This design was run with a modified .lib file in place of the original IHP SG13G2 PDK's. Gate delays, capacitances and power were changed (see the excerpt below), so these are not the results of the original IHP SG13G2. The PDK's .lef, .gds and wire RC files are unchanged.

--- config.mk ---
export PLATFORM = ihp-sg13g2
export DESIGN_NAME = id_ex_pipe
export DESIGN_NICKNAME = d
export VERILOG_FILES = /design/src/rtl/id_ex_pipe.sv
export SDC_FILE = /design/constraint.sdc
export NUM_CORES = 1
export LEC_CHECK = 0
export BUFFER_PORTS_ARGS = -buffer_cell sg13g2_buf_2
export CORE_MARGIN = 17
export CORE_UTILIZATION = 50
export CTS_CLUSTER_SIZE = 5
export DETAILED_ROUTE_END_ITERATION = 8
export GPL_TIMING_DRIVEN = 0
export LIB_FILES = /design/modified/sg13g2_stdcell_typ_1p20V_25C.lib
export PLACE_DENSITY = 0.79
export SYNTH_ARGS = -nofsm -noshare
export SYNTH_HDL_FRONTEND = slang
export SYNTH_SLANG_ARGS = --single-unit
--- constraint.sdc ---
create_clock -name clk -period 1.6 [get_ports clk]
set_input_delay 0.32 -clock clk [delete_from_list [all_inputs] [get_ports clk]]
set_output_delay 0.32 -clock clk [all_outputs]
set_load 0.005 [all_outputs]
--- src/rtl/id_ex_pipe.sv ---
// Decode-to-execute pipeline register with load-use / branch-operand interlock
// and saturating stall/flush event counters.
module id_ex_pipe #(
   parameter int DATA_BITS     = 32,
   parameter int REG_ADDR_BITS = 5,
   parameter int CNT_BITS      = 16
) (
   input  logic                     clk,
   input  logic                     rst,
   input  logic                     valid_d,
   input  logic                     reg_write_d,
   input  logic [1:0]               mem_to_reg_d,
   input  logic                     mem_write_d,
   input  logic [1:0]               alu_control_d,
   input  logic                     alu_src_d,
   input  logic [1:0]               reg_dst_d,
   input  logic [DATA_BITS-1:0]     rd1_d,
   input  logic [DATA_BITS-1:0]     rd2_d,
   input  logic [DATA_BITS-1:0]     sign_imm_d,
   input  logic [DATA_BITS-1:0]     pc_plus4_d,
   input  logic [REG_ADDR_BITS-1:0] rs_d,
   input  logic [REG_ADDR_BITS-1:0] rt_d,
   input  logic [REG_ADDR_BITS-1:0] rd_d,
   input  logic                     branch_d,
   input  logic                     reg_write_m,
   input  logic [1:0]               mem_to_reg_m,
   input  logic [REG_ADDR_BITS-1:0] write_reg_m,
   input  logic                     flush_e,
   output logic                     valid_e,
   output logic                     reg_write_e,
   output logic                     mem_write_e,
   output logic                     alu_src_e,
   output logic [1:0]               mem_to_reg_e,
   output logic [1:0]               alu_control_e,
   output logic [1:0]               reg_dst_e,
   output logic [DATA_BITS-1:0]     rd1_e,
   output logic [DATA_BITS-1:0]     rd2_e,
   output logic [DATA_BITS-1:0]     sign_imm_e,
   output logic [DATA_BITS-1:0]     pc_plus4_e,
   output logic [REG_ADDR_BITS-1:0] rs_e,
   output logic [REG_ADDR_BITS-1:0] rt_e,
   output logic [REG_ADDR_BITS-1:0] rd_e,
   output logic [REG_ADDR_BITS-1:0] write_reg_e,
   output logic                     stall_f,
   output logic                     stall_d,
   output logic [CNT_BITS-1:0]      stall_cnt,
   output logic [CNT_BITS-1:0]      flush_cnt
);

   localparam logic [REG_ADDR_BITS-1:0] REG_ZERO = '0;
   localparam logic [REG_ADDR_BITS-1:0] REG_RA   = REG_ADDR_BITS'(31);
   localparam logic [1:0]               SEL_MEM  = 2'b01;

   function automatic logic [CNT_BITS-1:0] sat_inc(input logic [CNT_BITS-1:0] v);
      return (&v) ? v : v + {{(CNT_BITS-1){1'b0}}, 1'b1};
   endfunction

   logic e_hit_d;
   logic m_hit_d;
   logic lw_stall;
   logic br_stall;
   logic stall;
   logic bubble;

   // Execute-stage destination decode; 11 means the instruction writes nothing.
   always_comb begin
      write_reg_e = REG_ZERO;
      case (reg_dst_e)
         2'b00:   write_reg_e = rt_e;
         2'b01:   write_reg_e = rd_e;
         2'b10:   write_reg_e = REG_RA;
         default: write_reg_e = REG_ZERO;
      endcase
   end

   // Hazard detection against the producer in E and a load in M
   always_comb begin
      e_hit_d  = valid_e && reg_write_e && (write_reg_e != REG_ZERO) &&
                 ((write_reg_e == rs_d) || (write_reg_e == rt_d));
      m_hit_d  = reg_write_m && (mem_to_reg_m == SEL_MEM) && (write_reg_m != REG_ZERO) &&
                 ((write_reg_m == rs_d) || (write_reg_m == rt_d));
      lw_stall = valid_d && e_hit_d && (mem_to_reg_e == SEL_MEM);
      br_stall = valid_d && branch_d && (e_hit_d || m_hit_d);
      stall    = !rst && (lw_stall || br_stall);
      bubble   = flush_e || stall;
      stall_f  = stall;
      stall_d  = stall;
   end

   // D -> E register boundary
   always_ff @(posedge clk) begin
      if (rst || bubble) begin
         valid_e       <= 1'b0;
         reg_write_e   <= 1'b0;
         mem_to_reg_e  <= '0;
         mem_write_e   <= 1'b0;
         alu_control_e <= '0;
         alu_src_e     <= 1'b0;
         reg_dst_e     <= '0;
         rd1_e         <= '0;
         rd2_e         <= '0;
         sign_imm_e    <= '0;
         pc_plus4_e    <= '0;
         rs_e          <= '0;
         rt_e          <= '0;
         rd_e          <= '0;
      end else begin
         valid_e       <= valid_d;
         reg_write_e   <= reg_write_d;
         mem_to_reg_e  <= mem_to_reg_d;
         mem_write_e   <= mem_write_d;
         alu_control_e <= alu_control_d;
         alu_src_e     <= alu_src_d;
         reg_dst_e     <= reg_dst_d;
         rd1_e         <= rd1_d;
         rd2_e         <= rd2_d;
         sign_imm_e    <= sign_imm_d;
         pc_plus4_e    <= pc_plus4_d;
         rs_e          <= rs_d;
         rt_e          <= rt_d;
         rd_e          <= rd_d;
      end
   end

   // Event counters: a flushed cycle is charged to flush only, even if it also stalls
   always_ff @(posedge clk) begin
      if (rst) begin
         stall_cnt <= '0;
         flush_cnt <= '0;
      end else if (flush_e) begin
         flush_cnt <= sat_inc(flush_cnt);
      end else if (stall) begin
         stall_cnt <= sat_inc(stall_cnt);
      end
   end

endmodule

--- ihp-sg13g2_excerpts/config.mk ---
# From ihp-sg13g2/config.mk (excerpt)
# The design's config.mk overrides what is set with ?=.
export DONT_USE_CELLS += \
sg13g2_lgcp_1 \
sg13g2_sighold \
sg13g2_slgcp_1 \
sg13g2_dfrbp_2
export MIN_ROUTING_LAYER    ?= Metal2
export MAX_ROUTING_LAYER    ?= Metal5
--- ihp-sg13g2_excerpts/tech.lef ---
# From ihp-sg13g2/lef/sg13g2_tech.lef (excerpt)
LAYER Metal2
  TYPE ROUTING ;
  DIRECTION VERTICAL ;
  PITCH 0.48 ;
  WIDTH 0.20 ;
END Metal2
LAYER Metal3
  TYPE ROUTING ;
  DIRECTION HORIZONTAL ;
  PITCH 0.42 ;
  WIDTH 0.20 ;
END Metal3
LAYER Metal4
  TYPE ROUTING ;
  DIRECTION VERTICAL ;
  PITCH 0.48 ;
  WIDTH 0.20 ;
END Metal4
LAYER Metal5
  TYPE ROUTING ;
  DIRECTION HORIZONTAL ;
  PITCH 0.42 ;
  WIDTH 0.20 ;
END Metal5
# From ihp-sg13g2/lef/sg13g2_stdcell.lef (excerpt)
SITE CoreSite
  CLASS CORE ;
  SIZE 0.48 BY 3.78 ;
END CoreSite
--- ihp-sg13g2_excerpts/setRC.tcl ---
# From ihp-sg13g2/setRC.tcl (excerpt)
# kohm/um and pF/um, for estimates until the routed wires are extracted.
set_layer_rc -layer Metal2 -resistance 2.53519E-03 -capacitance 1.69121E-04
set_layer_rc -layer Metal3 -resistance 1.54329E-03 -capacitance 1.82832E-04
set_layer_rc -layer Metal4 -resistance 6.31424E-04 -capacitance 1.66454E-04
set_layer_rc -layer Metal5 -resistance 6.84051E-04 -capacitance 8.57431E-05
set_wire_rc -signal -resistance 2.07259E-03 -capacitance 1.73072E-04
set_wire_rc -clock -resistance 2.48603E-03 -capacitance 1.44812E-04
--- ihp-sg13g2_excerpts/modified/cells.lib ---
/* modified .lib: these are not the original PDK's values */
/* Excerpt of the modified library that the flow read. It holds, for a selection of cell families,
   the type with the most total area after synthesis (run 1). It also covers part of the worst setup
   path after layout (run 1). Some of that path's arcs have their delay table, with only the index
   points near the path's slews and loads. Of an arc's conditions, only those that set its delay on
   the path are kept. The other tables are samples, cut to their first index points. Everything else
   is left out. */
/* /design/modified/sg13g2_stdcell_typ_1p20V_25C.lib (modified) */
library (sg13g2_stdcell_typ_1p20V_25C) {
  delay_model : table_lookup;
  capacitive_load_unit (1,pf);
  leakage_power_unit : "1pW";
  time_unit : "1ns";
  voltage_unit : "1V";
  nom_voltage : 1.2;
  power_lut_template (POWER_7x7ds1) {
    variable_1 : input_transition_time;
    variable_2 : total_output_net_capacitance;
  }
  lu_table_template (TIMING_DELAY_7x7ds1) {
    variable_1 : input_net_transition;
    variable_2 : total_output_net_capacitance;
  }
  power_lut_template (passive_POWER_7x1ds1) {
    variable_1 : input_transition_time;
  }
  cell (sg13g2_a21o_2) {
    area : 14.5152;
    pin (X) {
      direction : "output";
      function : "((A1*A2)+B1)";
      timing () {
        related_pin : "A2";
        timing_sense : positive_unate;
        timing_type : combinational;
        when : "!B1";
        cell_fall (TIMING_DELAY_7x7ds1) {
          index_1 ("0.0186, 0.0966, 0.174");
          index_2 ("0.001, 0.0468, 0.078");
          values ( \
            "0.071641, 0.115761, 0.137069", \
            "0.0899146, 0.134069, 0.155521", \
            "0.103696, 0.148589, 0.170102" \
          );
        }
      }
    }
    pin (A1) {
      direction : "input";
      capacitance : 0.00420316;
    }
    pin (A2) {
      direction : "input";
      capacitance : 0.00419395;
    }
    pin (B1) {
      direction : "input";
      capacitance : 0.00398537;
    }
  }
  cell (sg13g2_a21oi_1) {
    area : 9.072;
    cell_leakage_power : 88.1473;
    pin (Y) {
      direction : "output";
      function : "!((A1*A2)+B1)";
    }
    pin (A1) {
      direction : "input";
      capacitance : 0.00437018;
    }
    pin (A2) {
      direction : "input";
      capacitance : 0.00442176;
    }
    pin (B1) {
      direction : "input";
      capacitance : 0.00417352;
    }
  }
  cell (sg13g2_and2_1) {
    area : 9.072;
    cell_leakage_power : 180.269;
    pin (X) {
      direction : "output";
      function : "(A*B)";
      timing () {
        related_pin : "A";
        timing_sense : positive_unate;
        timing_type : combinational;
        cell_rise (TIMING_DELAY_7x7ds1) {
          index_1 ("0.0186, 0.0966");
          index_2 ("0.001, 0.0234, 0.039");
          values ( \
            "0.0477342, 0.097259, 0.128725", \
            "0.0709108, 0.121136, 0.152548" \
          );
        }
      }
    }
    pin (A) {
      direction : "input";
      capacitance : 0.00305107;
    }
    pin (B) {
      direction : "input";
      capacitance : 0.00304334;
    }
  }
  cell (sg13g2_buf_16) {
    area : 45.36;
    cell_leakage_power : 1717.88;
    pin (X) {
      direction : "output";
      function : "A";
    }
    pin (A) {
      direction : "input";
      capacitance : 0.0233584;
    }
  }
  cell (sg13g2_buf_2) {
    area : 9.072;
    pin (X) {
      direction : "output";
      function : "A";
      timing () {
        related_pin : "A";
        timing_sense : positive_unate;
        timing_type : combinational;
        cell_rise (TIMING_DELAY_7x7ds1) {
          index_1 ("0.0186, 0.0966, 0.174");
          index_2 ("0.001, 0.0468");
          values ( \
            "0.0420512, 0.0946515", \
            "0.0701313, 0.123542", \
            "0.0882998, 0.142822" \
          );
        }
      }
    }
    pin (A) {
      direction : "input";
      capacitance : 0.00358839;
    }
  }
  cell (sg13g2_dfrbpq_1) {
    area : 48.9888;
    cell_leakage_power : 428.833;
    pin (Q) {
      direction : "output";
      function : "IQ";
    }
    pin (CLK) {
      direction : "input";
      capacitance : 0.00420991;
      internal_power () {
        rise_power (passive_POWER_7x1ds1) {
          index_1 ("0.0186, 0.0966, 0.174");
          values ( \
            "0.0176749, 0.0170568, 0.017099" \
          );
        }
      }
    }
    pin (D) {
      direction : "input";
      capacitance : 0.00215782;
    }
    pin (RESET_B) {
      direction : "input";
      capacitance : 0.00773172;
    }
    ff (IQ,IQN) {
      clear : "RESET_B'";
      clocked_on : "CLK";
      next_state : "D";
    }
  }
  cell (sg13g2_dfrbpq_2) {
    area : 50.8032;
    pin (Q) {
      direction : "output";
      function : "IQ";
      timing () {
        related_pin : "CLK";
        timing_sense : non_unate;
        timing_type : rising_edge;
        cell_rise (TIMING_DELAY_7x7ds1) {
          index_1 ("0.0186, 0.0966");
          index_2 ("0.001, 0.0468");
          values ( \
            "0.154081, 0.220105", \
            "0.188626, 0.254642" \
          );
        }
      }
    }
    pin (CLK) {
      direction : "input";
      capacitance : 0.00422417;
    }
    pin (D) {
      direction : "input";
      capacitance : 0.00216339;
    }
    pin (RESET_B) {
      direction : "input";
      capacitance : 0.00779869;
    }
    ff (IQ,IQN) {
      clear : "RESET_B'";
      clocked_on : "CLK";
      next_state : "D";
    }
  }
  cell (sg13g2_inv_1) {
    area : 5.4432;
    cell_leakage_power : 52.2927;
    pin (Y) {
      direction : "output";
      function : "!(A)";
    }
    pin (A) {
      direction : "input";
      capacitance : 0.00389973;
    }
  }
  cell (sg13g2_inv_2) {
    area : 7.2576;
    pin (Y) {
      direction : "output";
      function : "!(A)";
      timing () {
        related_pin : "A";
        timing_sense : negative_unate;
        timing_type : combinational;
        cell_rise (TIMING_DELAY_7x7ds1) {
          index_1 ("0.0186, 0.0966");
          index_2 ("0.001, 0.0468");
          values ( \
            "0.0143054, 0.0674417", \
            "0.0269308, 0.101373" \
          );
        }
      }
    }
    pin (A) {
      direction : "input";
      capacitance : 0.00771784;
    }
  }
  cell (sg13g2_mux2_1) {
    area : 18.144;
    cell_leakage_power : 211.852;
    pin (X) {
      direction : "output";
      function : "(!S*A0)+(S*A1)";
      timing () {
        related_pin : "A0";
        timing_sense : positive_unate;
        timing_type : combinational;
        cell_rise (TIMING_DELAY_7x7ds1) {
          index_1 ("0.0186, 0.0966");
          index_2 ("0.001, 0.0234, 0.039");
          values ( \
            "0.0730967, 0.138437, 0.179507", \
            "0.105955, 0.171603, 0.212762" \
          );
        }
      }
    }
    pin (A0) {
      direction : "input";
      capacitance : 0.00397619;
    }
    pin (A1) {
      direction : "input";
      capacitance : 0.00412499;
    }
    pin (S) {
      direction : "input";
      capacitance : 0.00722194;
    }
  }
  cell (sg13g2_nand2_1) {
    area : 7.2576;
    cell_leakage_power : 55.247;
    pin (Y) {
      direction : "output";
      function : "!(A*B)";
      internal_power () {
        related_pin : "B";
        rise_power (POWER_7x7ds1) {
          index_1 ("0.0186, 0.0966");
          index_2 ("0.001, 0.0234, 0.039");
          values ( \
            "0.00174552, 0.00187754, 0.00185545", \
            "0.00160901, 0.00175573, 0.00176038" \
          );
        }
      }
    }
    pin (A) {
      direction : "input";
      capacitance : 0.0040403;
    }
    pin (B) {
      direction : "input";
      capacitance : 0.00416937;
    }
  }
  cell (sg13g2_nand4_1) {
    area : 10.8864;
    pin (Y) {
      direction : "output";
      function : "!(A*B*C*D)";
      timing () {
        related_pin : "A";
        timing_sense : negative_unate;
        timing_type : combinational;
        cell_fall (TIMING_DELAY_7x7ds1) {
          index_1 ("0.0186, 0.0966");
          index_2 ("0.001, 0.0234, 0.039");
          values ( \
            "0.0388567, 0.160623, 0.243926", \
            "0.056633, 0.183261, 0.266876" \
          );
        }
      }
    }
    pin (A) {
      direction : "input";
      capacitance : 0.00401944;
    }
    pin (B) {
      direction : "input";
      capacitance : 0.00421448;
    }
    pin (C) {
      direction : "input";
      capacitance : 0.0042407;
    }
    pin (D) {
      direction : "input";
      capacitance : 0.00419908;
    }
  }
  cell (sg13g2_nor2_1) {
    area : 7.2576;
    cell_leakage_power : 110.288;
    pin (Y) {
      direction : "output";
      function : "!(A+B)";
      internal_power () {
        related_pin : "B";
        rise_power (POWER_7x7ds1) {
          index_1 ("0.0186, 0.0966, 0.174");
          index_2 ("0.001, 0.0234, 0.039");
          values ( \
            "0.00191086, 0.00226826, 0.00227041", \
            "0.0018395, 0.00205158, 0.00208197", \
            "0.00197131, 0.00203266, 0.00204895" \
          );
        }
      }
    }
    pin (A) {
      direction : "input";
      capacitance : 0.00431777;
    }
    pin (B) {
      direction : "input";
      capacitance : 0.00414507;
    }
  }
  cell (sg13g2_nor2b_2) {
    area : 12.7008;
    pin (Y) {
      direction : "output";
      function : "!(A+!B_N)";
      timing () {
        related_pin : "B_N";
        timing_sense : positive_unate;
        timing_type : combinational;
        cell_rise (TIMING_DELAY_7x7ds1) {
          index_1 ("0.0186, 0.0966");
          index_2 ("0.001, 0.0468");
          values ( \
            "0.0439921, 0.11983", \
            "0.065287, 0.141191" \
          );
        }
      }
    }
    pin (A) {
      direction : "input";
      capacitance : 0.00805374;
    }
    pin (B_N) {
      direction : "input";
      capacitance : 0.00380627;
    }
  }
  cell (sg13g2_o21ai_1) {
    area : 9.072;
    cell_leakage_power : 97.5128;
    pin (Y) {
      direction : "output";
      function : "!((A1+A2)*B1)";
      timing () {
        related_pin : "A1";
        timing_sense : negative_unate;
        timing_type : combinational;
        cell_rise (TIMING_DELAY_7x7ds1) {
          index_1 ("0.0186, 0.0966, 0.174");
          index_2 ("0.001, 0.0234, 0.039");
          values ( \
            "0.043447, 0.145358, 0.21514", \
            "0.0619764, 0.166421, 0.236387", \
            "0.0740246, 0.184447, 0.254669" \
          );
        }
      }
    }
    pin (A1) {
      direction : "input";
      capacitance : 0.00455159;
    }
    pin (A2) {
      direction : "input";
      capacitance : 0.00450981;
    }
    pin (B1) {
      direction : "input";
      capacitance : 0.004333;
    }
  }
  cell (sg13g2_or2_1) {
    area : 9.072;
    cell_leakage_power : 141.321;
    pin (X) {
      direction : "output";
      function : "(A+B)";
      timing () {
        related_pin : "A";
        timing_sense : positive_unate;
        timing_type : combinational;
        cell_rise (TIMING_DELAY_7x7ds1) {
          index_1 ("0.0186, 0.0966, 0.174");
          index_2 ("0.001, 0.0234");
          values ( \
            "0.0377657, 0.0819685", \
            "0.0626654, 0.107219", \
            "0.078723, 0.123859" \
          );
        }
      }
    }
    pin (A) {
      direction : "input";
      capacitance : 0.00244406;
    }
    pin (B) {
      direction : "input";
      capacitance : 0.00227415;
    }
  }
  cell (sg13g2_tiehi) {
    area : 7.2576;
    cell_leakage_power : 68.518;
    pin (L_HI) {
      direction : "output";
      function : "1";
    }
  }
  cell (sg13g2_xnor2_1) {
    area : 14.5152;
    cell_leakage_power : 235.668;
    pin (Y) {
      direction : "output";
      function : "!(A^B)";
      timing () {
        related_pin : "B";
        timing_sense : positive_unate;
        timing_type : combinational;
        when : "A";
        cell_rise (TIMING_DELAY_7x7ds1) {
          index_1 ("0.0186, 0.0966");
          index_2 ("0.001, 0.0234, 0.039");
          values ( \
            "0.0476503, 0.0944272, 0.124393", \
            "0.0702317, 0.118063, 0.148308" \
          );
        }
      }
    }
    pin (A) {
      direction : "input";
      capacitance : 0.00781429;
    }
    pin (B) {
      direction : "input";
      capacitance : 0.00707275;
    }
  }
}
Results with the modified .lib:
After elaboration in Yosys (flattened, before gate mapping)
Index checks and enable logic that the tools add are counted.
- eq/ne operators: 8
- reductions and logical operators: 25
- $add $sub $neg: 2
- bitwise gates (word level): 3
- multiplexer cells: 1
- operators with widths (operator ; count):
    $add 16x1->16 const B ; 2
    $reduce_and 16->1 ; 2
    $eq 5x5->1 ; 4
    $pmux 5 s3 ; 1
    $logic_and 1x1->1 ; 11
    $reduce_bool 5->1 ; 2
    $eq 2x1->1 const B ; 3
    $logic_or 1x1->1 ; 6
    $not 1->1 ; 3
    $reduce_and 3->1 ; 1
    $eq 2x2->1 const B ; 1
    $logic_not 2->1 ; 1
    $reduce_and 2->1 ; 1
    $logic_not 1->1 ; 1
- bits of input ports: 165
- output and inout port bits: 192
- register bits after elaboration: 185
- word-level logic and storage cells: 55

Longest topological paths before layout
Gate-level depths: netlist (run 1).
- depth after elaboration: 11
- mapped depth: 12
- mapped depth without buffers: 8

Worst setup path after synthesis (run 1)
OpenSTA, ideal clock, no wires.
- path type: register to output
- from: register reg_dst_e[0]
- to: output stall_f
- required time: 1.280 ns
- data arrival time: 1.062 ns
- slack: 0.218 ns
- stages on the path, launching flop included: 12
- path buffers: 4
- cell sequence: dfrbpq_1 buf_8 nor2b_2 a22oi_1 inv_2 xnor2_1 nand4_1 a21o_2 a21oi_2 buf_8 buf_8 buf_1
- cells in the longest elaborated chain, start to end: 9
- elaborated cells between the ends (all ways): 16
- classes of those cells: 4 x eq/ne; 1 x mux; 11 x reduce/logical
- RTL lines (element ; RTL line ; RTL):
    start, declared ; 35 ; output logic [1:0] reg_dst_e,
    start signal, assigned ; 114 ; reg_dst_e <= reg_dst_d;
    $eq 2x2->1 (tied with other cells) ; 68 ; case (reg_dst_e)
    $pmux 5 s3 (*) ; 68 ;
    named net write_reg_e[4] ; 43 ; output logic [REG_ADDR_BITS-1:0] write_reg_e,
    $eq 5x5->1 or $reduce_bool 5->1 (tied branches) ; 79, 78 ;
    $logic_or 1x1->1 or $logic_and 1x1->1 (tied branches) ; 79, 78 ;
    $logic_and 1x1->1 (*) ; 78 ; e_hit_d = valid_e && reg_write_e && (write_reg_e != REG_ZERO) &&
    $logic_and 1x1->1 or $logic_or 1x1->1 (tied branches) ; 82, 83 ;
    $logic_and 1x1->1, on equally long branches ; 82, 83 ;
    $logic_or 1x1->1 (*) ; 84 ; stall = !rst && (lw_stall || br_stall);
    $logic_and 1x1->1 (*) ; 84 ;
    end, declared ; 44 ; output logic stall_f,
Mark *: on every way through the listed nets, which the timed path passes. The rest lies on a longest branch.

Worst setup path in the final report (run 1)
- from: register reg_dst_e[0]
- to: output stall_f
- cells in the longest elaborated chain, start to end: 9
- elaborated cells between the ends (all ways): 16
- classes of those cells: 4 x eq/ne; 1 x mux; 11 x reduce/logical
- RTL lines (element ; RTL line):
    $eq 2x2->1 (tied with other cells) ; 68
    $pmux 5 s3 (*) ; 68
    $eq 5x5->1 or $reduce_bool 5->1 (tied branches) ; 79, 78
    $logic_or 1x1->1 or $logic_and 1x1->1 (tied branches) ; 79, 78
    $logic_and 1x1->1 (*) ; 78
    $logic_and 1x1->1 or $logic_or 1x1->1 (tied branches) ; 82, 83
    $logic_and 1x1->1, on equally long branches ; 82, 83
    $logic_or 1x1->1 (*) ; 84
    $logic_and 1x1->1 (*) ; 84
Mark *: on every way between the ends. The rest lies on a longest branch, timed or not.

The excerpt's cells in the synthesized netlist (run 1)
- instances and area (library cell ; count ; area (um^2)):
    dfrbpq_1 ; 185 ; 9062.9
    nand2_1 ; 163 ; 1183.0
    nor2_1 ; 121 ; 878.2
    buf_16 ; 7 ; 317.5
    mux2_1 ; 13 ; 235.9
    xnor2_1 ; 15 ; 217.7
    a21oi_1 ; 21 ; 190.5
    nand4_1 ; 13 ; 141.5
    inv_1 ; 22 ; 119.8
    and2_1 ; 9 ; 81.6
    o21ai_1 ; 5 ; 45.4
    or2_1 ; 5 ; 45.4
    a21o_2 ; 1 ; 14.5
    inv_2 ; 2 ; 14.5
    nor2b_2 ; 1 ; 12.7
    tiehi ; 1 ; 7.3
    other types (17) ; 196 ; 2202.4
    all cells ; 780 ; 14770.8

Cell delays on the worst setup path of the routed design (run 1)
Loads are pin plus wire capacitance. Wire resistance can move a delay away from a plain table lookup.
- path type: register to output
- launch clock arrival: 0.3033 ns
- arc by arc (library cell ; arc ; transitions ; wire delay to the input (ns) ; slew at the input (ns) ; fanout ; output load (pF) ; arc delay (ns) ; arrival at the output (ns)):
    dfrbpq_2 ; CLK to Q ; rise to rise ; 0.0000 ; 0.0230 ; 2 ; 0.0211 ; 0.1848 ; 0.4881
    buf_8 ; A to X ; rise to rise ; 0.0004 ; 0.0505 ; 5 ; 0.0338 ; 0.0630 ; 0.5515
    nor2b_2 ; B_N to Y ; rise to rise ; 0.0004 ; 0.0229 ; 7 ; 0.0359 ; 0.1028 ; 0.6546
    a22oi_1 ; A2 to Y ; rise to fall ; 0.0003 ; 0.0902 ; 2 ; 0.0186 ; 0.0887 ; 0.7436
    inv_2 ; A to Y ; fall to rise ; 0.0004 ; 0.0754 ; 3 ; 0.0232 ; 0.0565 ; 0.8005
    xnor2_1 ; B to Y ; rise to rise ; 0.0004 ; 0.0500 ; 1 ; 0.0059 ; 0.0670 ; 0.8679
    nand4_1 ; A to Y ; rise to fall ; 0.0001 ; 0.0562 ; 2 ; 0.0133 ; 0.1153 ; 0.9833
    a21o_2 ; A2 to X ; fall to fall ; 0.0003 ; 0.1214 ; 2 ; 0.0145 ; 0.1073 ; 1.0909
    a21oi_2 ; A2 to Y ; fall to rise ; 0.0002 ; 0.0266 ; 1 ; 0.0138 ; 0.0521 ; 1.1432
    buf_8 ; A to X ; rise to rise ; 0.0002 ; 0.0519 ; 3 ; 0.0515 ; 0.0680 ; 1.2113
    buf_16 ; A to X ; rise to rise ; 0.0027 ; 0.0294 ; 6 ; 0.0294 ; 0.0501 ; 1.2640
    buf_1 ; A to X ; rise to rise ; 0.0004 ; 0.0162 ; 1 ; 0.0050 ; 0.0452 ; 1.3096
    buf_2 ; A to X ; rise to rise ; 0.0000 ; 0.0221 ; 1 ; 0.0099 ; 0.0535 ; 1.3632
- data arrival time: 1.3633 ns
- required time: 1.2800 ns
- slack: -0.0833 ns

Results with the modified .lib:
==> report_table.html, run 1 <==
<table>
<tr><th>Metric</th><th>Value</th></tr>
<tr><th colspan="2">Floorplan</th></tr>
<tr><td>Tap Count</td><td>0</td></tr>
<tr><td>Floorplan Core Area</td><td>0.0285 mm^2</td></tr>
<tr><td>Number of I/O pins</td><td>357</td></tr>
<tr><td>Initial core utilization</td><td>51.8%</td></tr>
<tr><td>Site row count</td><td>44</td></tr>
<tr><td>Die Ht</td><td>206 um</td></tr>
<tr><td>Die span in x</td><td>206 um</td></tr>
<tr><td>Die area</td><td>0.0424 mm^2</td></tr>
<tr><th colspan="2">Critical path</th></tr>
<tr><td>Cell type with the highest occurrence count on the critical path</td><td>sg13g2_buf_8</td></tr>
<tr><td>Longest individual stage delay on the worst path</td><td>0.18 ns</td></tr>
<tr><td>CP Data Required Time</td><td>1.28 ns</td></tr>
<tr><td>Reg-to-Reg Start</td><td>reg_dst_e[0]$_SDFF_PP0_</td></tr>
<tr><td>Startpoint Class</td><td>flop</td></tr>
<tr><td>Largest fanout of any net on the critical path</td><td>7</td></tr>
<tr><td>Crit-path slowest cell</td><td>sg13g2_dfrbpq_2</td></tr>
<tr><td>Kind of critical path</td><td>flop to output pin</td></tr>
<tr><td>Setup crit end kind</td><td>output pin</td></tr>
<tr><td>Critical path arrival</td><td>1.36 ns</td></tr>
<tr><td>Depth of the worst register-to-register path</td><td>16</td></tr>
<tr><td>Terminus of the critical flop-to-flop path</td><td>sign_imm_e[29]$_SDFF_PP0_</td></tr>
<tr><td>Setup slack, reg-to-reg</td><td>0.07 ns</td></tr>
<tr><td>Worst path cell trace</td><td>buf_8 &gt; nor2b_2 &gt; a22oi_1 &gt; inv_2 &gt; xnor2_1 &gt; nand4_1 &gt; a21o_2 &gt; a21oi_2 &gt; buf_8 &gt; buf_16 &gt; buf_1 &gt; buf_2</td></tr>
<tr><th colspan="2">Clock tree</th></tr>
<tr><td>Sink Count</td><td>185</td></tr>
<tr><td>Clock transition at path regs</td><td>0.02 ns</td></tr>
<tr><td>Cell at the root of the clock tree</td><td>sg13g2_buf_8</td></tr>
<tr><td>Clock buffer count from CTS</td><td>49</td></tr>
<tr><td>CTS H-tree lvls</td><td>5</td></tr>
<tr><td>CTS tree</td><td>done</td></tr>
<tr><td>Clock latency reported for the late side of the worst-skew pair</td><td>0.31 ns</td></tr>
<tr><td>Bufs on Longest Clock Path</td><td>3</td></tr>
<tr><th colspan="2">Timing</th></tr>
<tr><td>Worst hold slack after final layout</td><td>0.121 ns</td></tr>
<tr><td>Unrepaired setup endpoints after global routing</td><td>yes</td></tr>
<tr><td>Total count of max-transition violations in the final report</td><td>0</td></tr>
<tr><td>Total count of hold-check failures in the final report</td><td>0</td></tr>
<tr><td>Least setup slack across all paths after layout</td><td>-0.0833 ns</td></tr>
<tr><td>Fin Clk Skew</td><td>0.00442 ns</td></tr>
<tr><td>Max-slew headroom</td><td>91.6%</td></tr>
<tr><td>Final Setup Violations</td><td>2</td></tr>
<tr><td>Period utilisation layout</td><td>105%</td></tr>
<tr><td>Slew of the pin with the lowest slew margin</td><td>0.211 ns</td></tr>
<tr><td>Max-fanout violation count</td><td>1</td></tr>
<tr><td>Maximum operating frequency</td><td>594 MHz</td></tr>
<tr><td>Post-route minimum period</td><td>1.68 ns</td></tr>
<tr><th colspan="2">Min path</th></tr>
<tr><td>Instance count along the most critical hold path</td><td>3</td></tr>
<tr><td>Class of the worst hold path</td><td>input pin to flop</td></tr>
<tr><td>Startpoint of the most critical hold path</td><td>rd2_d[23]</td></tr>
<tr><td>Min-Delay Endpoint</td><td>rd2_e[23]$_SDFF_PP0_</td></tr>
<tr><th colspan="2">Cells and area</th></tr>
<tr><td>Total Nets Final</td><td>1601</td></tr>
<tr><td>Most frequent cells in the layout</td><td>sg13g2_buf_2, sg13g2_tiehi, sg13g2_dfrbpq_1</td></tr>
<tr><td>Final Non-Filler Cells</td><td>1441</td></tr>
<tr><td>Commonest non-fill, non-tap cell in the layout</td><td>sg13g2_buf_2</td></tr>
<tr><td>Number of diodes added for antenna fixing</td><td>0</td></tr>
<tr><td>Area of combinational cells with multiple inputs</td><td>0.00475 mm^2</td></tr>
<tr><td>Fillcell total</td><td>1276</td></tr>
<tr><td>Layout cell share with drive strength beyond 1</td><td>35.1%</td></tr>
<tr><td>Layout overhead on the synthesized area</td><td>45.4%</td></tr>
<tr><td>Sequential cell area in the final layout</td><td>0.00907 mm^2</td></tr>
<tr><th colspan="2">Detailed routing</th></tr>
<tr><td>Detailed Route WL</td><td>37700 um</td></tr>
<tr><td>Via count</td><td>6957</td></tr>
<tr><td>Remaining design rule violation count</td><td>0</td></tr>
<tr><td>Detailed-routing iteration count for the pre-antenna-repair pass</td><td>5</td></tr>
<tr><td>Count of antenna-violating nets left after detailed routing</td><td>0</td></tr>
<tr><td>Post-detailed-route via-to-cell ratio</td><td>4.83</td></tr>
<tr><td>Detailed Route Iter0 Violations</td><td>345</td></tr>
<tr><td>Mean routed wirelength per cell</td><td>26.1 um</td></tr>
<tr><th colspan="2">Global route</th></tr>
<tr><td>Total congestion overflow</td><td>0</td></tr>
<tr><td>Largest net degree at the start of global routing</td><td>17</td></tr>
<tr><td>Vias in the first global route</td><td>7188</td></tr>
<tr><td>Antenna violations before repair</td><td>0</td></tr>
<tr><td>GR Util All Layers</td><td>11.7%</td></tr>
<tr><td>First-pass GRT wire length</td><td>54700 um</td></tr>
<tr><th colspan="2">Synth</th></tr>
<tr><td>Leading area contributor after synthesis</td><td>sg13g2_dfrbpq_1</td></tr>
<tr><td>Netlist area before placement</td><td>0.0148 mm^2</td></tr>
<tr><td>Area share of the largest cell type after synthesis</td><td>61.4%</td></tr>
<tr><td>Yosys synthesis warning count</td><td>1</td></tr>
<tr><td>Leading cell types by total area after synthesis</td><td>sg13g2_dfrbpq_1, sg13g2_nand2_1, sg13g2_nor2_1</td></tr>
<tr><td>Sequential area share after synthesis</td><td>61.4%</td></tr>
<tr><td>Register bit total from synthesis</td><td>185</td></tr>
<tr><td>Mean cell area of the mapped netlist</td><td>18.9 um^2</td></tr>
<tr><td>Post-synthesis cell type count</td><td>33</td></tr>
<tr><td>Synth Instances</td><td>780</td></tr>
<tr><th colspan="2">Run status</th></tr>
<tr><td>Failing checks</td><td>max-fanout violations, negative setup slack</td></tr>
<tr><td>Outcome</td><td>finished with violations</td></tr>
<tr><th colspan="2">Place</th></tr>
<tr><td>Final estimated routing congestion in global placement</td><td>0.602</td></tr>
<tr><td>Number of placed instances, taps included</td><td>1365</td></tr>
<tr><td>DP HPWL</td><td>30200 um</td></tr>
<tr><td>Number of I/O port buffers</td><td>356</td></tr>
<tr><th colspan="2">Power</th></tr>
<tr><td>Leak pwr</td><td>684 nW</td></tr>
<tr><td>Largest vdd supply drop</td><td>0.0221 V</td></tr>
<tr><td>Power per cell area</td><td>818 mW/mm^2</td></tr>
<tr><td>Post-layout total power</td><td>17.6 mW</td></tr>
<tr><th colspan="2">Flow run</th></tr>
<tr><td>Max capacitance violation total</td><td>0</td></tr>
</table>
worst max path at each step:
stage	startpoint	to	slack [ns]	cells past startpoint
2_1_floorplan	reg_dst_e[0]$_SDFF_PP0_	stall_f	0.22	11
3_3_place_gp	reg_dst_e[0]$_SDFF_PP0_	stall_f	-0.02	12
3_5_place_dp	reg_dst_e[0]$_SDFF_PP0_	pc_plus4_e[24]$_SDFF_PP0_	-1.05	16
4_1_cts	reg_dst_e[0]$_SDFF_PP0_	stall_f	-0.21	14
5_1_grt	reg_dst_e[0]$_SDFF_PP0_	stall_f	-0.20	12
6_report	reg_dst_e[0]$_SDFF_PP0_	stall_f	-0.08	12
sequential cells by signal, indices dropped and copies added, names as in the netlist, 2 cells and up:
register / count
rt_e: 5
flush_cnt: 16
rs_e: 5
pc_plus4_e: 32
stall_cnt: 16
alu_control_e: 2
rd_e: 5
reg_dst_e: 2
rd2_e: 32
sign_imm_e: 32
mem_to_reg_e: 2
rd1_e: 32
timing repair:
item,in CTS,in global routing
gates cloned,0,0
pin swaps,8,4
setup endpoints to repair,142,98
setup buffers,20,5
gates resized for setup,37,1
hold buffers,0,0
synth_stat cells (all sizes together):
library cell    n
inv            24
mux2           13
a22oi           7
a21o            2
xor2           13
nor3            9
xnor2          15
nor2          182
tiehi           1
buf            49
nor2b          16
and4            3
and2            9
nand3          15
dfrbpq        185
or2             5
or3             2
nand2         163
nand4          13
a221oi         11
o21ai           5
and3            1
nor4            9
a21oi          22
nand2b          6
where the power goes:
part           internal, mW  switching (mW)  total (mW)
clock                  4.54            1.88        6.42
combinational         0.389           0.394       0.783
sequential             10.3          0.0412        10.4
per-stage QoR:
stage	setup WS, ns	cell area, um^2	utilization (%)	TNS (ns)
after floorplan	0.218	16100	-	0
after global placement	-0.0159	19300	67.8	-0.0159
after detailed placement	-1.05	19700	69.0	-88.16
after CTS	-0.208	21500	75.5	-0.371
after global routing	-0.201	21500	75.4	-1.88
final	-0.0833	21500	75.4	-0.116
kinds of logic after synthesis:
kind of cell    count (synthesis)  share of synthesized area [%]
compound gates                 47                           3.47
simple gates                  433                           24.3
xor+xnor                       28                           2.75
buf+inv                        73                           6.44
other cells                     1                         0.0491
mux                            13                           1.60
flops                         185                           61.4
critical path: cells and delay by family, from the launching register on:
| kind | cells | cell delay (ns) |
|---|---|---|
| compound gates | 3 | 0.25 |
| simple gates | 2 | 0.22 |
| xor+xnor | 1 | 0.07 |
| buf+inv | 6 | 0.34 |
| flops | 1 | 0.18 |
final cells by class:
| cell class | instances | area share (%) |
|---|---|---|
| Buffer | 47 | 3.73 |
| Timing Repair Buffer | 423 | 17.9 |
| Tie cell | 185 | 6.25 |
| Sequential cell | 185 | 42.2 |
| Clock inverter | 7 | 0.177 |
| Multi-Input combinational cell | 521 | 22.1 |
| Clock buffer | 49 | 7.00 |
| Inverter | 24 | 0.625 |
routing by layer:
metal   wire length [um]  global-route usage (%)  vias to the layer above
Metal4              1290                   0.157                        2
Metal5                14                       0                        -
Metal3             15800                    17.7                      183
Metal1                 -                       -                     3781
Metal2             20500                    30.1                     2991
(Power assumes the default switching activity.)
==> run 2, diff against run 1 <==
Settings changed: CORE_UTILIZATION 50 to 53, PLACE_DENSITY 0.79 to 0.9.
Clock period 1.6 ns to 2.18 ns, I/O delays scaled along.
Results with the modified .lib:
==> report_table.html, run 2 (synthesis results as in run 1) <==
<table>
<tr><th>Metric</th><th>Value</th></tr>
<tr><th colspan="2">Cells and area</th></tr>
<tr><td>Post-layout instance area</td><td>0.0213 mm^2 (was 0.0215 mm^2)</td></tr>
<tr><td>Total Nets Final</td><td>1588 (was 1601)</td></tr>
<tr><td>Fillcell total</td><td>1030 (was 1276)</td></tr>
<tr><td>Commonest non-fill, non-tap cell in the layout</td><td>sg13g2_buf_2 (unchanged)</td></tr>
<tr><td>Most frequent cells in the layout</td><td>sg13g2_buf_2, sg13g2_tiehi, sg13g2_dfrbpq_1 (unchanged)</td></tr>
<tr><td>Layout overhead on the synthesized area</td><td>44.2% (was 45.4%)</td></tr>
<tr><td>Final Non-Filler Cells</td><td>1428 (was 1441)</td></tr>
<tr><td>Layout cell share with drive strength beyond 1</td><td>34.9% (was 35.1%)</td></tr>
<tr><td>Number of diodes added for antenna fixing</td><td>0 (unchanged)</td></tr>
<tr><th colspan="2">Clock tree</th></tr>
<tr><td>Clock buffer count from CTS</td><td>49 (unchanged)</td></tr>
<tr><td>Sink Count</td><td>185 (unchanged)</td></tr>
<tr><td>CTS tree</td><td>done (unchanged)</td></tr>
<tr><td>Cell at the root of the clock tree</td><td>sg13g2_buf_8 (unchanged)</td></tr>
<tr><td>CTS H-tree lvls</td><td>5 (unchanged)</td></tr>
<tr><td>CTS hold repair buffers</td><td>0 (unchanged)</td></tr>
<tr><td>Bufs on Longest Clock Path</td><td>3 (unchanged)</td></tr>
<tr><td>Clock latency reported for the late side of the worst-skew pair</td><td>0.31 ns (about the same)</td></tr>
<tr><td>Clock transition at path regs</td><td>0.02 ns (about the same)</td></tr>
<tr><th colspan="2">Detailed routing</th></tr>
<tr><td>Remaining design rule violation count</td><td>0 (unchanged)</td></tr>
<tr><td>Via count</td><td>7356 (was 6957)</td></tr>
<tr><td>Detailed Route Iter0 Violations</td><td>438 (was 345)</td></tr>
<tr><td>Detailed Route WL</td><td>39400 um (was 37700 um)</td></tr>
<tr><td>Post-detailed-route via-to-cell ratio</td><td>5.15 (was 4.83)</td></tr>
<tr><td>Count of antenna-violating nets left after detailed routing</td><td>0 (unchanged)</td></tr>
<tr><td>Detailed-routing iteration count for the pre-antenna-repair pass</td><td>4 (was 5)</td></tr>
<tr><td>Mean routed wirelength per cell</td><td>27.6 um (was 26.1 um)</td></tr>
<tr><th colspan="2">Global route</th></tr>
<tr><td>Largest net degree at the start of global routing</td><td>17 (unchanged)</td></tr>
<tr><td>First-pass GRT wire length</td><td>56600 um (was 54700 um)</td></tr>
<tr><td>Total congestion overflow</td><td>0 (unchanged)</td></tr>
<tr><td>Antenna violations before repair</td><td>0 (unchanged)</td></tr>
<tr><td>Vias in the first global route</td><td>7261 (was 7188)</td></tr>
<tr><td>GR Util All Layers</td><td>12.7% (was 11.7%)</td></tr>
<tr><th colspan="2">Power</th></tr>
<tr><td>Switching power</td><td>1.72 mW (was 2.32 mW)</td></tr>
<tr><td>Share of power burned in combinational logic</td><td>4.5% (about the same)</td></tr>
<tr><td>Relative contribution of the clock network to total power</td><td>36.6% (about the same)</td></tr>
<tr><td>Internal power component</td><td>11.2 mW (was 15.2 mW)</td></tr>
<tr><td>Leak pwr</td><td>615 nW (was 684 nW)</td></tr>
<tr><td>Share of total power in sequential cells</td><td>58.9% (was 59.0%)</td></tr>
<tr><td>Largest vdd supply drop</td><td>0.0131 V (was 0.0221 V)</td></tr>
<tr><td>Net switching fraction of the power</td><td>13.3% (was 13.2%)</td></tr>
<tr><td>Power per cell area</td><td>606 mW/mm^2 (was 818 mW/mm^2)</td></tr>
<tr><td>Post-layout total power</td><td>12.9 mW (was 17.6 mW)</td></tr>
<tr><th colspan="2">Run status</th></tr>
<tr><td>Failing checks</td><td>max-fanout violations (was max-fanout violations, negative setup slack)</td></tr>
<tr><td>Outcome</td><td>finished with violations (unchanged)</td></tr>
<tr><th colspan="2">Critical path</th></tr>
<tr><td>Worst Setup SP</td><td>reg_dst_e[0]$_SDFF_PP0_ (unchanged)</td></tr>
<tr><td>Largest fanout of any net on the critical path</td><td>8 (was 7)</td></tr>
<tr><td>Reg-to-Reg Start</td><td>reg_dst_e[0]$_SDFF_PP0_ (unchanged)</td></tr>
<tr><td>CP Data Required Time</td><td>1.74 ns (was 1.28 ns)</td></tr>
<tr><td>Startpoint Class</td><td>flop (unchanged)</td></tr>
<tr><td>Kind of critical path</td><td>flop to output pin (unchanged)</td></tr>
<tr><td>Critical path arrival</td><td>1.62 ns (was 1.36 ns)</td></tr>
<tr><td>Setup crit end kind</td><td>output pin (unchanged)</td></tr>
<tr><td>Depth of the worst register-to-register path</td><td>16 (unchanged)</td></tr>
<tr><th colspan="2">Floorplan</th></tr>
<tr><td>Die area</td><td>0.0404 mm^2 (was 0.0424 mm^2)</td></tr>
<tr><td>Die span in x</td><td>201 um (was 206 um)</td></tr>
<tr><td>Number of I/O pins</td><td>357 (unchanged)</td></tr>
<tr><td>Site row count</td><td>43 (was 44)</td></tr>
<tr><td>Tap Count</td><td>0 (unchanged)</td></tr>
<tr><td>Floorplan Core Area</td><td>0.0271 mm^2 (was 0.0285 mm^2)</td></tr>
<tr><td>Die Ht</td><td>201 um (was 206 um)</td></tr>
<tr><td>Initial core utilization</td><td>54.6% (was 51.8%)</td></tr>
<tr><th colspan="2">Timing</th></tr>
<tr><td>Total count of max-transition violations in the final report</td><td>0 (unchanged)</td></tr>
<tr><td>Worst hold slack after final layout</td><td>0.239 ns (was 0.121 ns)</td></tr>
<tr><td>Max-slew headroom</td><td>88.8% (was 91.6%)</td></tr>
<tr><td>Fin Clk Skew</td><td>0.00632 ns (was 0.00442 ns)</td></tr>
<tr><td>Maximum operating frequency</td><td>487 MHz</td></tr>
<tr><td>Total count of hold-check failures in the final report</td><td>0 (unchanged)</td></tr>
<tr><td>Unrepaired setup endpoints after global routing</td><td>no (was yes)</td></tr>
<tr><td>Least setup slack across all paths after layout</td><td>0.125 ns (was -0.0833 ns)</td></tr>
<tr><td>Final Setup Violations</td><td>0 (was 2)</td></tr>
<tr><td>Slew of the pin with the lowest slew margin</td><td>0.281 ns (was 0.211 ns)</td></tr>
<tr><td>Post-route minimum period</td><td>2.06 ns</td></tr>
<tr><td>Max-fanout violation count</td><td>1 (unchanged)</td></tr>
<tr><td>Period utilisation layout</td><td>94.3%</td></tr>
<tr><th colspan="2">Min path</th></tr>
<tr><td>Instance count along the most critical hold path</td><td>3 (unchanged)</td></tr>
<tr><td>Startpoint of the most critical hold path</td><td>rd2_d[25] (was rd2_d[23])</td></tr>
<tr><td>Class of the worst hold path</td><td>input pin to flop (unchanged)</td></tr>
<tr><th colspan="2">Place</th></tr>
<tr><td>Number of I/O port buffers</td><td>356 (unchanged)</td></tr>
<tr><td>Post-placement setup slack</td><td>-0.483 ns (was -1.05 ns)</td></tr>
<tr><td>Number of placed instances, taps included</td><td>1364 (was 1365)</td></tr>
<tr><td>DP HPWL</td><td>30100 um (was 30200 um)</td></tr>
<tr><td>Final estimated routing congestion in global placement</td><td>0.600 (was 0.602)</td></tr>
<tr><td>Area after detailed placement</td><td>0.0197 mm^2 (about the same)</td></tr>
<tr><th colspan="2">Flow run</th></tr>
<tr><td>Max capacitance violation total</td><td>0 (unchanged)</td></tr>
</table>
## run 2: cell count changes in the layout (fill, tap and decap cells not counted), sizes merged
cell,change
buf,-13
## run 2: final timing paths
kind / to / slack, ns
hold / removal: rd2_e[25]$_SDFF_PP0_ / 0.24
setup reg to reg: pc_plus4_e[23]$_SDFF_PP0_ / 0.28
setup / recovery: stall_d / 0.12
hold reg to reg: flush_cnt[11]$_SDFFE_PP0P_ / 0.27
## run 2: power groups by stage
stage	registers [mW]	clock network, mW	logic, mW
6_report	7.60	4.73	0.583
3_3_place_gp	7.64	0	0.529
4_1_cts	7.60	4.75	0.569
3_5_place_dp	7.65	0	0.556
5_1_grt	7.60	4.90	0.627
2_1_floorplan	7.64	0	0.214
## run 2: metal layers
metal	wire length [um]	GRT usage (%)	vias to the layer above
Metal1	-	-	3753
Metal3	16000	18.3	298
Metal4	1920	0.531	7
Metal2	21500	33.8	3298
Metal5	30	0	-
## run 2: worst max-delay path, stage by stage (launching register included)
cell and delay [ns]:
sg13g2_dfrbpq_2 0.19, sg13g2_buf_8 0.06, sg13g2_buf_4 0.09, sg13g2_nor2b_2 0.11, sg13g2_a22oi_1 0.08, sg13g2_inv_2 0.05
sg13g2_xnor2_1 0.07, sg13g2_nand4_1 0.15, sg13g2_a21o_2 0.10, sg13g2_a21oi_2 0.05, sg13g2_buf_8 0.07, sg13g2_buf_8 0.08
sg13g2_buf_8 0.06, sg13g2_buf_4 0.08, sg13g2_buf_2 0.06
## run 2: repair_timing
action / in CTS / in global routing
endpoints found under the setup margin: 64 / 2
pin swaps: 2 / 3
gates resized for setup: 7 / 4
setup buffers: 5 / 2
endpoints found under the hold margin: 0 / 0
## run 2: final cells by class
cell class              instances  area (um^2)  share of cell area (%)
flip-flops and latches        185         9070                    42.6
multi-input cells             521         4750                    22.3
repair buffers                408         3640                    17.1
clock buffers                  49         1500                    7.06
tie cells                     185         1340                    6.31
plain buffers                  49          816                    3.83
inverters                      24          134                   0.631
clock inverters                 7         38.1                   0.179
## run 2: stage by stage
step,util (%),TNS [ns]
2_1_floorplan,-,0
3_5_place_dp,72.6,-26.06
4_1_cts,78.5,0
3_3_place_gp,71.4,0
5_1_grt,78.7,0
6_report,78.7,0
==> run 3, diff against run 2 <==
Settings changed: RECOVER_POWER from default to 100.
Results with the modified .lib:
==> report_table.html, run 3 (synthesis results as in run 1) <==
<table>
<tr><th>Metric</th><th>Value</th></tr>
<tr><th colspan="2">Clock tree</th></tr>
<tr><td>Sink Count</td><td>185 (unchanged)</td></tr>
<tr><td>CTS tree</td><td>done (unchanged)</td></tr>
<tr><td>Cell at the root of the clock tree</td><td>sg13g2_buf_8 (unchanged)</td></tr>
<tr><td>Clock transition at path regs</td><td>0.02 ns (about the same)</td></tr>
<tr><td>Bufs on Longest Clock Path</td><td>3 (unchanged)</td></tr>
<tr><td>CTS hold repair buffers</td><td>0 (unchanged)</td></tr>
<tr><td>Clock buffer count from CTS</td><td>49 (unchanged)</td></tr>
<tr><td>CTS H-tree lvls</td><td>5 (unchanged)</td></tr>
<tr><td>Clock latency reported for the late side of the worst-skew pair</td><td>0.31 ns (about the same)</td></tr>
<tr><th colspan="2">Floorplan</th></tr>
<tr><td>Die Ht</td><td>201 um (unchanged)</td></tr>
<tr><td>Site row count</td><td>43 (unchanged)</td></tr>
<tr><td>Die span in x</td><td>201 um (unchanged)</td></tr>
<tr><td>Initial core utilization</td><td>54.6% (unchanged)</td></tr>
<tr><td>Number of I/O pins</td><td>357 (unchanged)</td></tr>
<tr><td>Tap Count</td><td>0 (unchanged)</td></tr>
<tr><td>Die area</td><td>0.0404 mm^2 (unchanged)</td></tr>
<tr><td>Floorplan Core Area</td><td>0.0271 mm^2 (unchanged)</td></tr>
<tr><th colspan="2">Critical path</th></tr>
<tr><td>Longest individual stage delay on the worst path</td><td>0.19 ns (about the same)</td></tr>
<tr><td>Worst path cell trace</td><td>buf_8 &gt; buf_4 &gt; nor2b_2 &gt; a22oi_1 &gt; inv_2 &gt; xnor2_1 &gt; nand4_1 &gt; a21o_2 &gt; a21oi_2 &gt; buf_8 &gt; buf_8 &gt; buf_8 &gt; buf_4 &gt; buf_1 (was buf_8 &gt; buf_4 &gt; nor2b_2 &gt; a22oi_1 &gt; inv_2 &gt; xnor2_1 &gt; nand4_1 &gt; a21o_2 &gt; a21oi_2 &gt; buf_8 &gt; buf_8 &gt; buf_8 &gt; buf_4 &gt; buf_2)</td></tr>
<tr><td>Largest fanout of any net on the critical path</td><td>8 (unchanged)</td></tr>
<tr><td>Cell type with the highest occurrence count on the critical path</td><td>sg13g2_buf_8 (unchanged)</td></tr>
<tr><td>Worst Setup SP</td><td>reg_dst_e[0]$_SDFF_PP0_ (unchanged)</td></tr>
<tr><td>Setup crit end kind</td><td>output pin (unchanged)</td></tr>
<tr><td>Crit path buffers/inverters</td><td>8 (unchanged)</td></tr>
<tr><td>Setup slack, reg-to-reg</td><td>0.40 ns (was 0.28 ns)</td></tr>
<tr><td>Depth of the worst register-to-register path</td><td>16 (unchanged)</td></tr>
<tr><td>Kind of cell with the highest combined delay on the critical path</td><td>buffers and inverters (unchanged)</td></tr>
<tr><td>Crit-path slowest cell</td><td>sg13g2_dfrbpq_2 (unchanged)</td></tr>
<tr><td>Reg-to-Reg Start</td><td>reg_dst_e[0]$_SDFF_PP0_ (unchanged)</td></tr>
<tr><td>Startpoint Class</td><td>flop (unchanged)</td></tr>
<tr><td>Kind of critical path</td><td>flop to output pin (unchanged)</td></tr>
<tr><td>Critical path arrival</td><td>1.57 ns (was 1.62 ns)</td></tr>
<tr><td>Terminus of the critical flop-to-flop path</td><td>pc_plus4_e[12]$_SDFF_PP0_ (was pc_plus4_e[23]$_SDFF_PP0_)</td></tr>
<tr><td>CP Data Required Time</td><td>1.74 ns (about the same)</td></tr>
<tr><th colspan="2">Detailed routing</th></tr>
<tr><td>Remaining design rule violation count</td><td>0 (unchanged)</td></tr>
<tr><td>Via count</td><td>7404 (was 7356)</td></tr>
<tr><td>Count of antenna-violating nets left after detailed routing</td><td>0 (unchanged)</td></tr>
<tr><td>Detailed Route WL</td><td>39300 um (was 39400 um)</td></tr>
<tr><td>Detailed Route Iter0 Violations</td><td>426 (was 438)</td></tr>
<tr><td>Post-detailed-route via-to-cell ratio</td><td>5.18 (was 5.15)</td></tr>
<tr><td>Mean routed wirelength per cell</td><td>27.5 um (was 27.6 um)</td></tr>
<tr><td>Detailed-routing iteration count for the pre-antenna-repair pass</td><td>5 (was 4)</td></tr>
<tr><th colspan="2">Run status</th></tr>
<tr><td>Failing checks</td><td>max-fanout violations (unchanged)</td></tr>
<tr><td>Outcome</td><td>finished with violations (unchanged)</td></tr>
<tr><th colspan="2">Min path</th></tr>
<tr><td>Instance count along the most critical hold path</td><td>3 (unchanged)</td></tr>
<tr><td>Class of the worst hold path</td><td>input pin to flop (unchanged)</td></tr>
<tr><td>Min-Delay Endpoint</td><td>pc_plus4_e[1]$_SDFF_PP0_ (was rd2_e[25]$_SDFF_PP0_)</td></tr>
<tr><td>Startpoint of the most critical hold path</td><td>pc_plus4_d[1] (was rd2_d[25])</td></tr>
<tr><th colspan="2">Cells and area</th></tr>
<tr><td>Layout overhead on the synthesized area</td><td>38.9% (was 44.2%)</td></tr>
<tr><td>Commonest non-fill, non-tap cell in the layout</td><td>sg13g2_buf_1 (was sg13g2_buf_2)</td></tr>
<tr><td>Layout cell share with drive strength beyond 1</td><td>20.2% (was 34.9%)</td></tr>
<tr><td>Util after Layout</td><td>75.8% (was 78.7%)</td></tr>
<tr><td>Total Nets Final</td><td>1588 (unchanged)</td></tr>
<tr><td>Most frequent cells in the layout</td><td>sg13g2_buf_1, sg13g2_tiehi, sg13g2_dfrbpq_1 (was sg13g2_buf_2, sg13g2_tiehi, sg13g2_dfrbpq_1)</td></tr>
<tr><td>Number of diodes added for antenna fixing</td><td>0 (unchanged)</td></tr>
<tr><td>Post-layout instance area</td><td>0.0205 mm^2 (was 0.0213 mm^2)</td></tr>
<tr><th colspan="2">Global route</th></tr>
<tr><td>Antenna violations before repair</td><td>0 (unchanged)</td></tr>
<tr><td>Metal4 Use GR</td><td>0.531% (unchanged)</td></tr>
<tr><td>Largest net degree at the start of global routing</td><td>17 (unchanged)</td></tr>
<tr><td>Layer carrying the most global-route usage</td><td>Metal2 (unchanged)</td></tr>
<tr><td>Global routing usage on Metal2</td><td>33.8% (unchanged)</td></tr>
<tr><td>GR Util All Layers</td><td>12.7% (unchanged)</td></tr>
<tr><td>Vias in the first global route</td><td>7261 (unchanged)</td></tr>
<tr><td>First-pass GRT wire length</td><td>56600 um (unchanged)</td></tr>
<tr><td>Total congestion overflow</td><td>0 (unchanged)</td></tr>
<tr><td>Grt Metal3 use</td><td>18.3% (unchanged)</td></tr>
<tr><th colspan="2">Timing</th></tr>
<tr><td>Period utilisation layout</td><td>92.0% (was 94.3%)</td></tr>
<tr><td>Total count of max-transition violations in the final report</td><td>0 (unchanged)</td></tr>
<tr><td>Post-route minimum period</td><td>2.00 ns (was 2.06 ns)</td></tr>
<tr><td>Maximum operating frequency</td><td>499 MHz (was 487 MHz)</td></tr>
<tr><td>Max-fanout violation count</td><td>1 (unchanged)</td></tr>
<tr><td>Total negative slack</td><td>0 ns (unchanged)</td></tr>
<tr><td>Unrepaired setup endpoints after global routing</td><td>no (unchanged)</td></tr>
<tr><td>Total count of hold-check failures in the final report</td><td>0 (unchanged)</td></tr>
<tr><td>Max-slew headroom</td><td>90.1% (was 88.8%)</td></tr>
<tr><td>Worst hold slack after final layout</td><td>0.239 ns (about the same)</td></tr>
<tr><td>Slew of the pin with the lowest slew margin</td><td>0.249 ns (was 0.281 ns)</td></tr>
<tr><td>Least setup slack across all paths after layout</td><td>0.175 ns (was 0.125 ns)</td></tr>
<tr><td>Final Setup Violations</td><td>0 (unchanged)</td></tr>
<tr><td>Fin Clk Skew</td><td>0.00741 ns (was 0.00632 ns)</td></tr>
<tr><th colspan="2">Power</th></tr>
<tr><td>Leak pwr</td><td>613 nW (was 615 nW)</td></tr>
<tr><td>Power per cell area</td><td>627 mW/mm^2 (was 606 mW/mm^2)</td></tr>
<tr><td>Largest vdd supply drop</td><td>0.0132 V (was 0.0131 V)</td></tr>
<tr><th colspan="2">Place</th></tr>
<tr><td>DP HPWL</td><td>30100 um (unchanged)</td></tr>
<tr><td>Area after detailed placement</td><td>0.0197 mm^2 (unchanged)</td></tr>
<tr><td>Post-placement setup slack</td><td>-0.483 ns (unchanged)</td></tr>
<tr><td>Final estimated routing congestion in global placement</td><td>0.600 (unchanged)</td></tr>
<tr><td>Number of I/O port buffers</td><td>356 (unchanged)</td></tr>
<tr><th colspan="2">Flow run</th></tr>
<tr><td>Max capacitance violation total</td><td>0 (unchanged)</td></tr>
</table>
run 3: cell count changes in the layout (fill, tap and decap cells not counted), moves of 7 or more:
cell	before	now
sg13g2_buf_1	76	274
sg13g2_buf_2	358	176
sg13g2_buf_16	23	16
sg13g2_buf_8	45	37
sg13g2_nor2_1	121	132
sg13g2_nor2_2	61	50
run 3: metrics by stage:
| stage | total power, mW | instances |
|---|---|---|
| global route | 13.1 | 1428 |
| global placement | 8.17 | 1320 |
| detailed placement | 8.20 | 1364 |
| finish | 12.9 | 1428 |
| CTS | 12.9 | 1425 |
| floorplan | 7.86 | 964 |
run 3: power by group:
part           internal [mW]  switching (mW)
sequential              7.57          0.0282
combinational          0.249           0.297
clock                   3.33            1.39
run 3: how the worst max path moves through the flow:
stage                     cells past startpoint  slack [ns]                   endpoint
after detailed placement                     16       -0.48  pc_plus4_e[23]$_SDFF_PP0_
after floorplan                               9        0.64                    stall_f
after global placement                       11        0.36                    stall_f
final                                        14        0.18                    stall_d
after global routing                         14        0.05                    stall_d
after CTS                                    14        0.01                    stall_d
run 3: cell type report:
cell class | count | area [um^2]
Fill cell | 1181 | 6560
Tie cell | 185 | 1340
Clock inverter | 7 | 38.1
Buffer | 49 | 412
Sequential cell | 185 | 9060
Multi-Input combinational cell | 521 | 4710
Inverter | 24 | 134
Timing Repair Buffer | 408 | 3310
Clock buffer | 49 | 1500
run 3: worst register-to-register path: cells and delay by family (launching register included):
kind            cells  stage delay [ns]
buf+inv             9             0.86
flops               1             0.19
xor+xnor            1             0.07
simple gates        3             0.32
compound gates      3             0.23
run 3: per-layer routing:
layer	wire, um	vias up
Metal1	-	3754
Metal2	21300	3320
Metal3	16000	327
Metal4	2010	3
Metal5	20	-
run 3: repair_timing:
item / 4_1_cts / 5_1_grt
pin swaps: 2 / 3
gates resized for setup: 7 / 4
setup buffers: 5 / 2
setup endpoints to repair: 64 / 2
cloned: 0 / 0
